## config.mk

```make
export PLATFORM = ihp-sg13g2
export DESIGN_NAME = tx_block_gearbox_flat
export DESIGN_NICKNAME = d
export VERILOG_FILES = /design/src/rtl/tx_block_gearbox_if.sv /design/src/rtl/tx_block_gearbox.sv /design/src/flat_wrapper.sv
export SDC_FILE = /design/constraint.sdc
export NUM_CORES = 1
export LEC_CHECK = 0
export BUFFER_PORTS_ARGS = -buffer_cell sg13g2_buf_4
export CORE_ASPECT_RATIO = 1.5
export CORE_MARGIN = 20
export CORE_UTILIZATION = 45
export DETAILED_ROUTE_END_ITERATION = 10
export SLEW_MARGIN = 20
export SYNTH_ARGS = -nofsm -noshare
export SYNTH_HDL_FRONTEND = slang
export SYNTH_SLANG_ARGS = --single-unit
```

## constraint.sdc

```tcl
create_clock -name i_clock -period 2.7 [get_ports i_clock]
set_input_delay 0.135 -clock i_clock [delete_from_list [all_inputs] [get_ports i_clock]]
set_output_delay 0.135 -clock i_clock [all_outputs]
set_load 0.05 [all_outputs]
```

## src/rtl/tx_block_gearbox_if.sv

```systemverilog
// Block-in / lane-word-out bus of the TX block gearbox.
// TX_SH_ERR_INJ_EN adds the header error-injection request and its counter.
interface tx_block_gearbox_if #(
    parameter int unsigned NB_CODED_BLOCK = 66,
    parameter int unsigned NB_DATA_OUT    = NB_CODED_BLOCK - 2,
    parameter int unsigned NB_SEQ         = $clog2(NB_DATA_OUT / 2 + 1)
);
    logic                      i_valid;
    logic [NB_CODED_BLOCK-1:0] i_block;
    logic                      o_ready;
    logic                      o_valid;
    logic [NB_DATA_OUT-1:0]    o_data;
    logic [NB_SEQ-1:0]         o_sh_offset;
    logic [NB_SEQ-1:0]         o_seq;
`ifdef TX_SH_ERR_INJ_EN
    logic                      i_inj_err;
    logic [15:0]               o_inj_count;

    modport master (
        output i_valid, i_block, i_inj_err,
        input  o_ready, o_valid, o_data, o_sh_offset, o_seq, o_inj_count
    );
    modport slave (
        input  i_valid, i_block, i_inj_err,
        output o_ready, o_valid, o_data, o_sh_offset, o_seq, o_inj_count
    );
`else
    modport master (
        output i_valid, i_block,
        input  o_ready, o_valid, o_data, o_sh_offset, o_seq
    );
    modport slave (
        input  i_valid, i_block,
        output o_ready, o_valid, o_data, o_sh_offset, o_seq
    );
`endif
endinterface

```

## src/rtl/tx_block_gearbox.sv

```systemverilog
// 66b -> 64b TX gearbox: 32 coded blocks per 33 lane words, header rotating 2 bits per block.
// Optional header error injection under TX_SH_ERR_INJ_EN.
module tx_block_gearbox #(
    parameter int unsigned NB_CODED_BLOCK = 66,
    parameter int unsigned NB_DATA_OUT    = NB_CODED_BLOCK - 2
) (
    input  logic               i_clock,
    input  logic               i_reset,
    input  logic               i_enable,
    tx_block_gearbox_if.slave  bus
);
    localparam int unsigned N_SEQ  = NB_DATA_OUT / 2 + 1;
    localparam int unsigned NB_SEQ = $clog2(N_SEQ);
    localparam int unsigned NB_SH  = NB_SEQ + 1;

    localparam logic [NB_SEQ-1:0] SEQ_FLUSH   = NB_SEQ'(N_SEQ - 1);
    localparam logic [NB_SEQ-1:0] SH_OFF_NONE = '1;

    logic [NB_SEQ-1:0]         seq_q,    seq_d;
    logic [NB_DATA_OUT-1:0]    res_q,    res_d;
    logic [NB_DATA_OUT-1:0]    data_q,   data_d;
    logic                      valid_q,  valid_d;
    logic [NB_SEQ-1:0]         sh_off_q, sh_off_d;

    logic                      inj_c;
    logic [1:0]                hdr_c;
    logic [NB_CODED_BLOCK-1:0] blk_eff_c;
    logic [NB_CODED_BLOCK-1:0] blk_hi_c;
    logic [NB_CODED_BLOCK-1:0] blk_lo_c;
    logic [NB_SH-1:0]          two_k_c;

`ifdef TX_SH_ERR_INJ_EN
    logic [15:0] inj_cnt_q, inj_cnt_d;
`endif

    // Block with optional header corruption, split into the part that fills the
    // current word and the part that becomes the new left-aligned residue.
    always_comb begin
        inj_c = 1'b0;
`ifdef TX_SH_ERR_INJ_EN
        inj_c = bus.i_inj_err;
`endif
        hdr_c     = bus.i_block[NB_CODED_BLOCK-1 -: 2];
        blk_eff_c = bus.i_block;
        if (inj_c) begin
            blk_eff_c[NB_CODED_BLOCK-1 -: 2] = (hdr_c == 2'b01) ? 2'b00 : 2'b11;
        end
        two_k_c  = {seq_q, 1'b0};
        blk_hi_c = blk_eff_c >> (two_k_c + NB_SH'(2));
        blk_lo_c = blk_eff_c << (NB_SH'(NB_DATA_OUT - 2) - two_k_c);
    end

    assign bus.o_ready = i_enable && (seq_q < SEQ_FLUSH);

    // Next-state: accept, flush, bubble or recovery from an unreachable step.
    always_comb begin
        seq_d    = seq_q;
        res_d    = res_q;
        data_d   = data_q;
        valid_d  = 1'b0;
        sh_off_d = sh_off_q;
`ifdef TX_SH_ERR_INJ_EN
        inj_cnt_d = inj_cnt_q;
`endif
        if (i_enable) begin
            if (seq_q == SEQ_FLUSH) begin
                data_d   = res_q;
                res_d    = '0;
                valid_d  = 1'b1;
                sh_off_d = SH_OFF_NONE;
                seq_d    = '0;
            end else if (seq_q > SEQ_FLUSH) begin
                seq_d = '0;
            end else if (bus.i_valid) begin
                data_d   = res_q | NB_DATA_OUT'(blk_hi_c);
                res_d    = NB_DATA_OUT'(blk_lo_c);
                valid_d  = 1'b1;
                sh_off_d = NB_SEQ'(two_k_c);
                seq_d    = seq_q + NB_SEQ'(1);
`ifdef TX_SH_ERR_INJ_EN
                if (inj_c && (inj_cnt_q != 16'hffff)) begin
                    inj_cnt_d = inj_cnt_q + 16'd1;
                end
`endif
            end
        end
    end

    always_ff @(posedge i_clock) begin
        if (i_reset) begin
            seq_q    <= '0;
            res_q    <= '0;
            data_q   <= '0;
            valid_q  <= 1'b0;
            sh_off_q <= '0;
`ifdef TX_SH_ERR_INJ_EN
            inj_cnt_q <= '0;
`endif
        end else begin
            seq_q    <= seq_d;
            res_q    <= res_d;
            data_q   <= data_d;
            valid_q  <= valid_d;
            sh_off_q <= sh_off_d;
`ifdef TX_SH_ERR_INJ_EN
            inj_cnt_q <= inj_cnt_d;
`endif
        end
    end

    assign bus.o_valid     = valid_q;
    assign bus.o_data      = data_q;
    assign bus.o_sh_offset = sh_off_q;
    assign bus.o_seq       = seq_q;
`ifdef TX_SH_ERR_INJ_EN
    assign bus.o_inj_count = inj_cnt_q;
`endif

endmodule

```

## src/flat_wrapper.sv

```systemverilog
// flat-port wrapper written by rule: the top's interface ports become plain ports
module tx_block_gearbox_flat 
#(
    parameter int unsigned NB_CODED_BLOCK = 66,
    parameter int unsigned NB_DATA_OUT    = NB_CODED_BLOCK - 2
)
  (i_clock, i_reset, i_enable, bus_i_valid, bus_i_block, bus_o_ready, bus_o_valid, bus_o_data, bus_o_sh_offset, bus_o_seq);
  tx_block_gearbox_if #(.NB_CODED_BLOCK(NB_CODED_BLOCK), .NB_DATA_OUT(NB_DATA_OUT)) bus_i ();
  input  logic i_clock;
  input  logic i_reset;
  input  logic i_enable;
  input wire logic [$bits(bus_i.i_valid)-1:0] bus_i_valid;
  input wire logic [$bits(bus_i.i_block)-1:0] bus_i_block;
  output wire logic [$bits(bus_i.o_ready)-1:0] bus_o_ready;
  output wire logic [$bits(bus_i.o_valid)-1:0] bus_o_valid;
  output wire logic [$bits(bus_i.o_data)-1:0] bus_o_data;
  output wire logic [$bits(bus_i.o_sh_offset)-1:0] bus_o_sh_offset;
  output wire logic [$bits(bus_i.o_seq)-1:0] bus_o_seq;
  assign bus_i.i_valid = bus_i_valid;
  assign bus_i.i_block = bus_i_block;
  assign bus_o_ready = bus_i.o_ready;
  assign bus_o_valid = bus_i.o_valid;
  assign bus_o_data = bus_i.o_data;
  assign bus_o_sh_offset = bus_i.o_sh_offset;
  assign bus_o_seq = bus_i.o_seq;
  tx_block_gearbox #(.NB_CODED_BLOCK(NB_CODED_BLOCK), .NB_DATA_OUT(NB_DATA_OUT)) u_core (.i_clock(i_clock), .i_reset(i_reset), .i_enable(i_enable), .bus(bus_i));
endmodule
```

==> impl_metrics.toml, run 1 <==
[synth]
synthDistinctLibCells = 34
synth_flop_cell = "dfrbpq_1"
yosys-top-cells-area = "dfrbpq_1 (30%), mux2_1 (18%), mux4_1 (12%)"
synth_common_cells = "mux2_1 (232), o21ai_1 (158), dfrbpq_1 (141)"
netlist_area_um2 = 22800
seq_area_frac_synth = 0.303
syn_inst = 1332
synth_top_area_frac = 0.303
yosysTopAreaCell = "dfrbpq_1"
avgSynthCellArea_um2 = 17.1
synth.most_common_cell = "mux2_1"
synth-seq-cells = 141
yosysWarnings = 1

[global_route]
grt_max_degree = 17
grt_pass1_vias = 11900
overflow = 0
grt_antenna_before_repair = 0
grt_pass1_wl_mm = 93.5
grt_usage = 0.120

[floorplan]
rows = 72
die_area_um2 = 70700
die_y_um = 316
dieWidth_um = 224
start_util = 0.457
ioPinCount = 148
taps = 0
core_area_um2 = 49900

[critical_path]
r2r-start = "u_core.bus.o_seq[0]$_SDFFE_PP0P_"
worstSetupPathType = "flop to flop"
end_kind = "flop"
r2r.worst_path.cells = 10
required_ps = 2940
regToRegSetupSlack_ps = 400
startpoint_type = "flop"
r2r_end = "u_core.res_q[49]$_SDFFE_PP0P_"
cp.arrival_ps = 2530
path_max_fanout = 8
critPathLaunch = "u_core.bus.o_seq[0]$_SDFFE_PP0P_"

[final_layout]
nets = 1735
utilization = 0.531
nFillCells = 2855
antennaDiodeCount = 0
drive_gt1_frac = 0.139
instances_no_fill = 1676
flow.area_growth_from_synthesis_pct = 16.2

[clock_network]
clockBufferDepth = 3
root_buffer = "buf_8"
cts_tree = "done"
cts_made_buffers = 49
cts_max_level = 5
post_cts_resized = 0
clk_latency_ps = 380
clkTransAtPathRegs_ps = 30
cts_setup_buffers = 0
cts.sinks = 141

[hold_path]
worstHoldPathType = "primary input to flop"
whs_endpoint = "u_core.res_q[1]$_SDFFE_PP0P_"
hold_depth = 3
min_from = "bus_i_block[1]"

[timing]
finalMaxSlewViolations = 0
worst_slew_pin_slew_ps = 533
finalSetupViolCount = 0
drv_fanout = 1
fin_crit_ps = 2300
fin_crit_sh = 0.850
finalHoldViolations = 0
fin_tns_setup_ps = 0
fmax_mhz = 436
setup_ws_ps = 405
grt_setup_unrepaired = "no"
finClkSkew_ps = 9.31
max_slew_margin = 0.788

[power]
powerDensity_nw_per_um2 = 264
vdd_drop_max_mv = 7.83
cellLeakagePower_nw = 1620
power_mw = 7.01

[routing]
vias = 12000
first_pass_iters = 5
routed_wl_mm = 64.7
viasPerCell = 7.17
drtIter0Drc = 1056
post-route-drc-count = 0
antenna_left = 0
wire_per_inst_um = 38.6

[job]
max_cap_viol_count = 0

[place]
place_congestion = 0.558
dp_cells = 1612
port_buffers = 147
pre_cts_ws_ps = 429
dp_hpwl_mm = 54.1

[status]
status = "finished, violations left"
violations = "fanout limit"
state kept, by name (all words and copies together) (netlist names):
| name | cells |
|---|---|
| u_core.bus.o_sh_offset | 6 |
| u_core.bus.o_seq | 6 |
| u_core.bus.o_data | 64 |
| u_core.bus.o_valid | 1 |
| u_core.res_q | 64 |
cell families (layout without fill, tap and decap cells):
| logic type | Yosys count | in the layout | share of synthesized area |
|---|---|---|---|
| buffers and inverters | 237 | 441 | 0.121 |
| multiplexers | 306 | 306 | 0.307 |
| other | 1 | 141 | 0.000318 |
| AND/OR/NAND/NOR | 245 | 245 | 0.0907 |
| AO/OA/AOI/OAI | 396 | 396 | 0.175 |
| XOR/XNOR | 6 | 6 | 0.00382 |
| flip-flops | 141 | 141 | 0.303 |
cell usage in the layout, fill, tap and decap left out, types with 3 or more instances in the layout:
cell / count
tiehi: 141
and2_1: 20
nand2_1: 79
nand2b_1: 15
buf_4: 152
nand4_1: 3
buf_8: 33
a21oi_1: 139
nand3b_1: 5
and3_1: 9
a221oi_1: 53
dfrbpq_1: 141
buf_2: 20
mux2_1: 232
nand3_1: 26
inv_2: 6
xnor2_1: 5
or2_1: 12
nor3_1: 7
inv_1: 42
buf_1: 170
nor2b_1: 12
nor2_1: 51
a21o_1: 8
mux4_1: 73
a22oi_1: 37
buf_16: 16
o21ai_1: 158
metal layers:
layer | GRT usage | wire, um | vias to the layer above
Metal1 | - | - | 5615
Metal2 | 0.287 | 29500 | 5752
Metal3 | 0.192 | 29500 | 631
Metal4 | 0.0136 | 5580 | 17
Metal5 | 0 | 126 | -
per-stage QoR:
| stage | hold WS (ps) | area [um^2] |
|---|---|---|
| 6_report | 37.4 | 26500 |
| 5_1_grt | 26.3 | 26500 |
| 4_1_cts | 25.0 | 26500 |
| 3_5_place_dp | 278 | 24900 |
| 3_3_place_gp | 272 | 24900 |
| 2_1_floorplan | 260 | 23800 |
final cells by class:
cell class                      instances  area, um^2  area share
Inverter                               35         201     0.00760
Sequential cell                       141        6910       0.261
Tie cell                              141        1020      0.0386
Timing Repair Buffer                  344        3650       0.138
Clock inverter                         13        70.8     0.00267
Multi-Input combinational cell        953       13100       0.496
Clock buffer                           49        1500      0.0567
how the worst max path moves through the flow:
stage,endpoint,slack (ps),cells past startpoint
after floorplan,u_core.bus.o_data[29]$_SDFFE_PP0P_,1110,10
after global placement,u_core.bus.o_data[11]$_SDFFE_PP0P_,470,9
after detailed placement,u_core.bus.o_data[11]$_SDFFE_PP0P_,430,9
after CTS,u_core.res_q[49]$_SDFFE_PP0P_,420,10
after global routing,u_core.res_q[49]$_SDFFE_PP0P_,290,10
final,u_core.res_q[49]$_SDFFE_PP0P_,400,10
report_power, final:
part / switching, mW / internal (mW)
Clock: 0.774 / 1.77
Combinational: 0.824 / 0.638
Sequential: 0.0457 / 2.96
critical path: stages (launching register included):
cell and delay (ps):
dfrbpq_1 280, buf_1 210, buf_2 200, buf_1 240
buf_1 300, mux4_1 340, and2_1 110, a21oi_1 210
o21ai_1 110, a21oi_1 90, a221oi_1 80
what timing repair did:
item,CTS,global route
hold buffers,2,0
endpoints found under the hold margin,6,0
endpoints found under the setup margin,0,0
Power figures use the tool's default switching activity.
==> run 2, diff against run 1 <==
--- a/config.mk
+++ b/config.mk
@@ -6,10 +6,12 @@
 export NUM_CORES = 1
 export LEC_CHECK = 0
 export BUFFER_PORTS_ARGS = -buffer_cell sg13g2_buf_4
+export CAP_MARGIN = 20
 export CORE_ASPECT_RATIO = 1.5
 export CORE_MARGIN = 20
-export CORE_UTILIZATION = 45
+export CORE_UTILIZATION = 51
 export DETAILED_ROUTE_END_ITERATION = 10
+export PLACE_DENSITY = 0.73
 export SLEW_MARGIN = 20
 export SYNTH_ARGS = -nofsm -noshare
 export SYNTH_HDL_FRONTEND = slang
==> impl_metrics.toml, run 2 (synthesis gave the netlist of run 1 again) <==
[place]
port_buffers = 147
dp_cells = 1605
dpl_cell_area_um2 = 24800
dp_hpwl_mm = 53.7
place_congestion = 0.605
pre_cts_ws_ps = 455

[clock_network]
cts_setup_buffers = 0
post_cts_resized = 0
clkTransAtPathRegs_ps = 30
root_buffer = "buf_8"
cts.sinks = 141
clk_latency_ps = 370
cts_max_level = 5
cts_tree = "done"
clockBufferDepth = 3
cts_hold_buf = 4
cts_made_buffers = 49

[critical_path]
max_stage_delay_ps = 270
slowest_stage = "buf_1"
cp.arrival_ps = 2570
worstSetupPathType = "flop to flop"
required_ps = 2940
path_max_fanout = 8
cp_common_cell = "mux2_1"
worstPathCellList = "buf_1 -> buf_1 -> buf_1 -> mux2_1 -> mux2_1 -> mux2_1 -> mux2_1 -> a221oi_1 -> a21oi_1"
r2r.worst_path.cells = 9
end_kind = "flop"
startpoint_type = "flop"

[final_layout]
final_common_cell = "mux2_1"
most-common-layout-cells = "mux2_1 (232), buf_1 (176), o21ai_1 (158)"
final_area_um2 = 26500
instances_no_fill = 1671
flow.area_growth_from_synthesis_pct = 16.0
utilization = 0.606
nets = 1730
antennaDiodeCount = 0
drive_gt1_frac = 0.132

[floorplan]
rows = 67
core_area_um2 = 43600
die_area_um2 = 63600
ioPinCount = 148
taps = 0
die_y_um = 299
start_util = 0.523
dieWidth_um = 213

[power]
power_mw = 7.03
powerDensity_nw_per_um2 = 266
vdd_drop_max_mv = 5.25
cellLeakagePower_nw = 1250

[routing]
antenna_left = 0
vias = 12300
post-route-drc-count = 0
wire_per_inst_um = 38.6
first_pass_iters = 5
viasPerCell = 7.35
drtIter0Drc = 1277
routed_wl_mm = 64.5

[status]
violations = "fanout limit"
status = "finished, violations left"

[timing]
fin_hold_ws_ps = 59.5
finClkSkew_ps = 7.80
fin_tns_setup_ps = 0
setup_ws_ps = 365
fin_crit_ps = 2330
fmax_mhz = 428
max_slew_margin = 0.801
finalHoldViolations = 0
grt_setup_unrepaired = "no"
finalMaxSlewViolations = 0
fin_crit_sh = 0.865
finalSetupViolCount = 0
worst_slew_pin_slew_ps = 498
drv_fanout = 1

[global_route]
grt_max_degree = 17
grt_antenna_before_repair = 0
grt_pass1_vias = 12000
grt_usage = 0.134
overflow = 0
grt_pass1_wl_mm = 93.4

[hold_path]
hold_depth = 3
worstHoldPathType = "primary input to flop"

[job]
max_cap_viol_count = 0
==> run 2: changes by cell type in the layout (fill, tap and decap cells not counted) <==
cell	before	now
buf_8	33	34
dlygate4sd3_1	2	4
buf_1	170	176
buf_2	20	11
buf_4	152	147
==> run 2: final timing paths <==
kind                                    startpoint                            endpoint  slack, ps
setup / recovery  u_core.bus.o_seq[1]$_SDFFE_PP0P_  u_core.bus.o_data[29]$_SDFFE_PP0P_        370
setup reg to reg  u_core.bus.o_seq[1]$_SDFFE_PP0P_  u_core.bus.o_data[29]$_SDFFE_PP0P_        370
hold / removal                         bus_i_valid       u_core.res_q[41]$_SDFFE_PP0P_         60
hold reg to reg       u_core.res_q[0]$_SDFFE_PP0P_        u_core.res_q[0]$_SDFFE_PP0P_        290
==> run 2: final cells by class <==
| type | count | area, um^2 |
|---|---|---|
| fillers | 2279 | 17200 |
| inverters | 35 | 201 |
| tie cells | 141 | 1020 |
| flip-flops and latches | 141 | 6910 |
| clock buffers | 49 | 1500 |
| clock inverters | 13 | 70.8 |
| repair buffers | 339 | 3600 |
| multi-input cells | 953 | 13100 |
==> run 2: per-layer routing <==
| metal | GRT usage | routed length (um) | up-vias | share of wire |
|---|---|---|---|---|
| Metal5 | 0 | 113 | - | 0.0018 |
| Metal4 | 0.0327 | 8070 | 21 | 0.13 |
| Metal3 | 0.204 | 28300 | 767 | 0.44 |
| Metal2 | 0.313 | 28000 | 5888 | 0.43 |
| Metal1 | - | - | 5606 | - |
==> run 2: where the power goes <==
part | total (mW) | internal [mW] | switching (mW)
combinational | 1.49 | 0.636 | 0.852
clock | 2.55 | 1.77 | 0.776
sequential | 3.00 | 2.95 | 0.0406
==> run 2: worst max-delay path: cells and delay by family (launching register included) <==
kind,cells,cell delay [ps]
buffers and inverters,3,740
AO/OA/AOI/OAI,2,330
multiplexers,4,880
flip-flops,1,240
==> run 3, diff against run 2 <==
--- a/config.mk
+++ b/config.mk
@@ -12,6 +12,7 @@
 export CORE_UTILIZATION = 51
 export DETAILED_ROUTE_END_ITERATION = 10
 export PLACE_DENSITY = 0.73
+export REMOVE_ABC_BUFFERS = 1
 export SLEW_MARGIN = 20
 export SYNTH_ARGS = -nofsm -noshare
 export SYNTH_HDL_FRONTEND = slang
==> impl_metrics.toml, run 3 (synthesis gave the netlist of run 1 again) <==
[critical_path]
cp.arrival_ps = 2600
worstSetupPathType = "flop to flop"
path_max_fanout = 8
max_stage_delay_ps = 260
startpoint_type = "flop"
required_ps = 2950
worstPathCellList = "buf_1 -> buf_1 -> buf_1 -> buf_1 -> buf_1 -> buf_1 -> mux4_1 -> mux2_1 -> and3_1 -> nor4_1 -> a21oi_1"
cp_common_cell = "buf_1"
end_kind = "flop"
r2r-start = "u_core.bus.o_seq[1]$_SDFFE_PP0P_"
critPathLaunch = "u_core.bus.o_seq[1]$_SDFFE_PP0P_"
slowest_stage = "mux4_1"

[final_layout]
seq_area_um2 = 6910
drive_gt1_frac = 0.130
instances_no_fill = 1673
most-common-layout-cells = "mux2_1 (232), buf_1 (182), o21ai_1 (158)"
nets = 1732
nFillCells = 2293
flow.area_growth_from_synthesis_pct = 15.9
final_area_um2 = 26400
multiInputGateArea_um2 = 13100
antennaDiodeCount = 0
final_common_cell = "mux2_1"

[place]
port_buffers = 147
place_congestion = 0.520
dpl_cell_area_um2 = 24800
dp_cells = 1608
pre_cts_ws_ps = 427
dp_hpwl_mm = 47.1

[job]
max_cap_viol_count = 0

[status]
status = "finished, violations left"
violations = "fanout limit"

[floorplan]
rows = 67
start_util = 0.523
core_area_um2 = 43600
taps = 0
ioPinCount = 148
dieWidth_um = 213
die_area_um2 = 63600
die_y_um = 299

[routing]
drtIter0Drc = 1151
antenna_left = 0
post-route-drc-count = 0
routed_wl_mm = 58.9
first_pass_iters = 7
viasPerCell = 7.17
vias = 12000
wire_per_inst_um = 35.2

[global_route]
grt_pass1_vias = 11600
grt_antenna_before_repair = 0
grt_usage = 0.121
overflow = 0
grt_pass1_wl_mm = 87.1
grt_max_degree = 17

[clock_network]
cts_hold_buf = 3
cts.sinks = 141
cts_tree = "done"
cts_setup_buffers = 0
cts_made_buffers = 49
clkTransAtPathRegs_ps = 30
clk_latency_ps = 380
post_cts_resized = 0
root_buffer = "buf_8"
cts_max_level = 5
clockBufferDepth = 3

[timing]
finalHoldViolations = 0
drv_fanout = 1
fin_crit_sh = 0.871
grt_setup_unrepaired = "no"
fin_crit_ps = 2350
fmax_mhz = 425
max_slew_margin = 0.731
fin_hold_ws_ps = 41.8
setup_ws_ps = 348
finalSetupViolCount = 0
finClkSkew_ps = 8.22
worst_slew_pin_slew_ps = 674
finalMaxSlewViolations = 0

[hold_path]
worstHoldPathType = "primary input to flop"
min_from = "bus_i_block[0]"

[power]
cellLeakagePower_nw = 1250
vdd_drop_max_mv = 6.25
power_mw = 6.94
powerDensity_nw_per_um2 = 263
## run 3: cell types whose count changed in the layout (fill, tap and decap cells not counted), sizes merged
| cell | delta |
|---|---|
| buf | +3 |
| dlygate4sd3 | -1 |
## run 3: metrics by stage
| step | TNS [ps] | utilization |
|---|---|---|
| floorplan | -490350 | - |
| global placement | 0 | 0.568 |
| detailed placement | 0 | 0.569 |
| CTS | 0 | 0.606 |
| global route | 0 | 0.606 |
| finish | 0 | 0.606 |
## run 3: area by class of cell
class,instances,share of cell area
Clock inverter,13,0.00268
Tie cell,141,0.0387
Inverter,35,0.00762
Clock buffer,49,0.0569
Multi-Input combinational cell,953,0.497
Sequential cell,141,0.261
Timing Repair Buffer,341,0.136
## run 3: worst paths after layout
kind	endpoint	slack, ps	cells past startpoint
max	u_core.bus.o_data[2]$_SDFFE_PP0P_	350	11
min	u_core.res_q[0]$_SDFFE_PP0P_	40	3
max reg2reg	u_core.bus.o_data[2]$_SDFFE_PP0P_	350	11
min reg2reg	u_core.res_q[16]$_SDFFE_PP0P_	280	2
## run 3: metal layers
metal,GRT usage,wire length (um),up-vias
Metal3,0.177,24500,670
Metal2,0.315,28900,5712
Metal4,0.0101,5250,21
Metal1,-,-,5590
Metal5,0,160,-
## run 3: power by group
part	switching (mW)	total [mW]	internal, mW
sequential	0.0392	2.99	2.95
clock	0.791	2.56	1.77
combinational	0.754	1.39	0.634
## run 3: worst max-delay path: cells and delay by family, from the launching register on
family / cells / cell delay [ps]
AO/OA/AOI/OAI: 1 / 90
buffers and inverters: 6 / 1190
flip-flops: 1 / 250
multiplexers: 2 / 460
AND/OR/NAND/NOR: 2 / 250
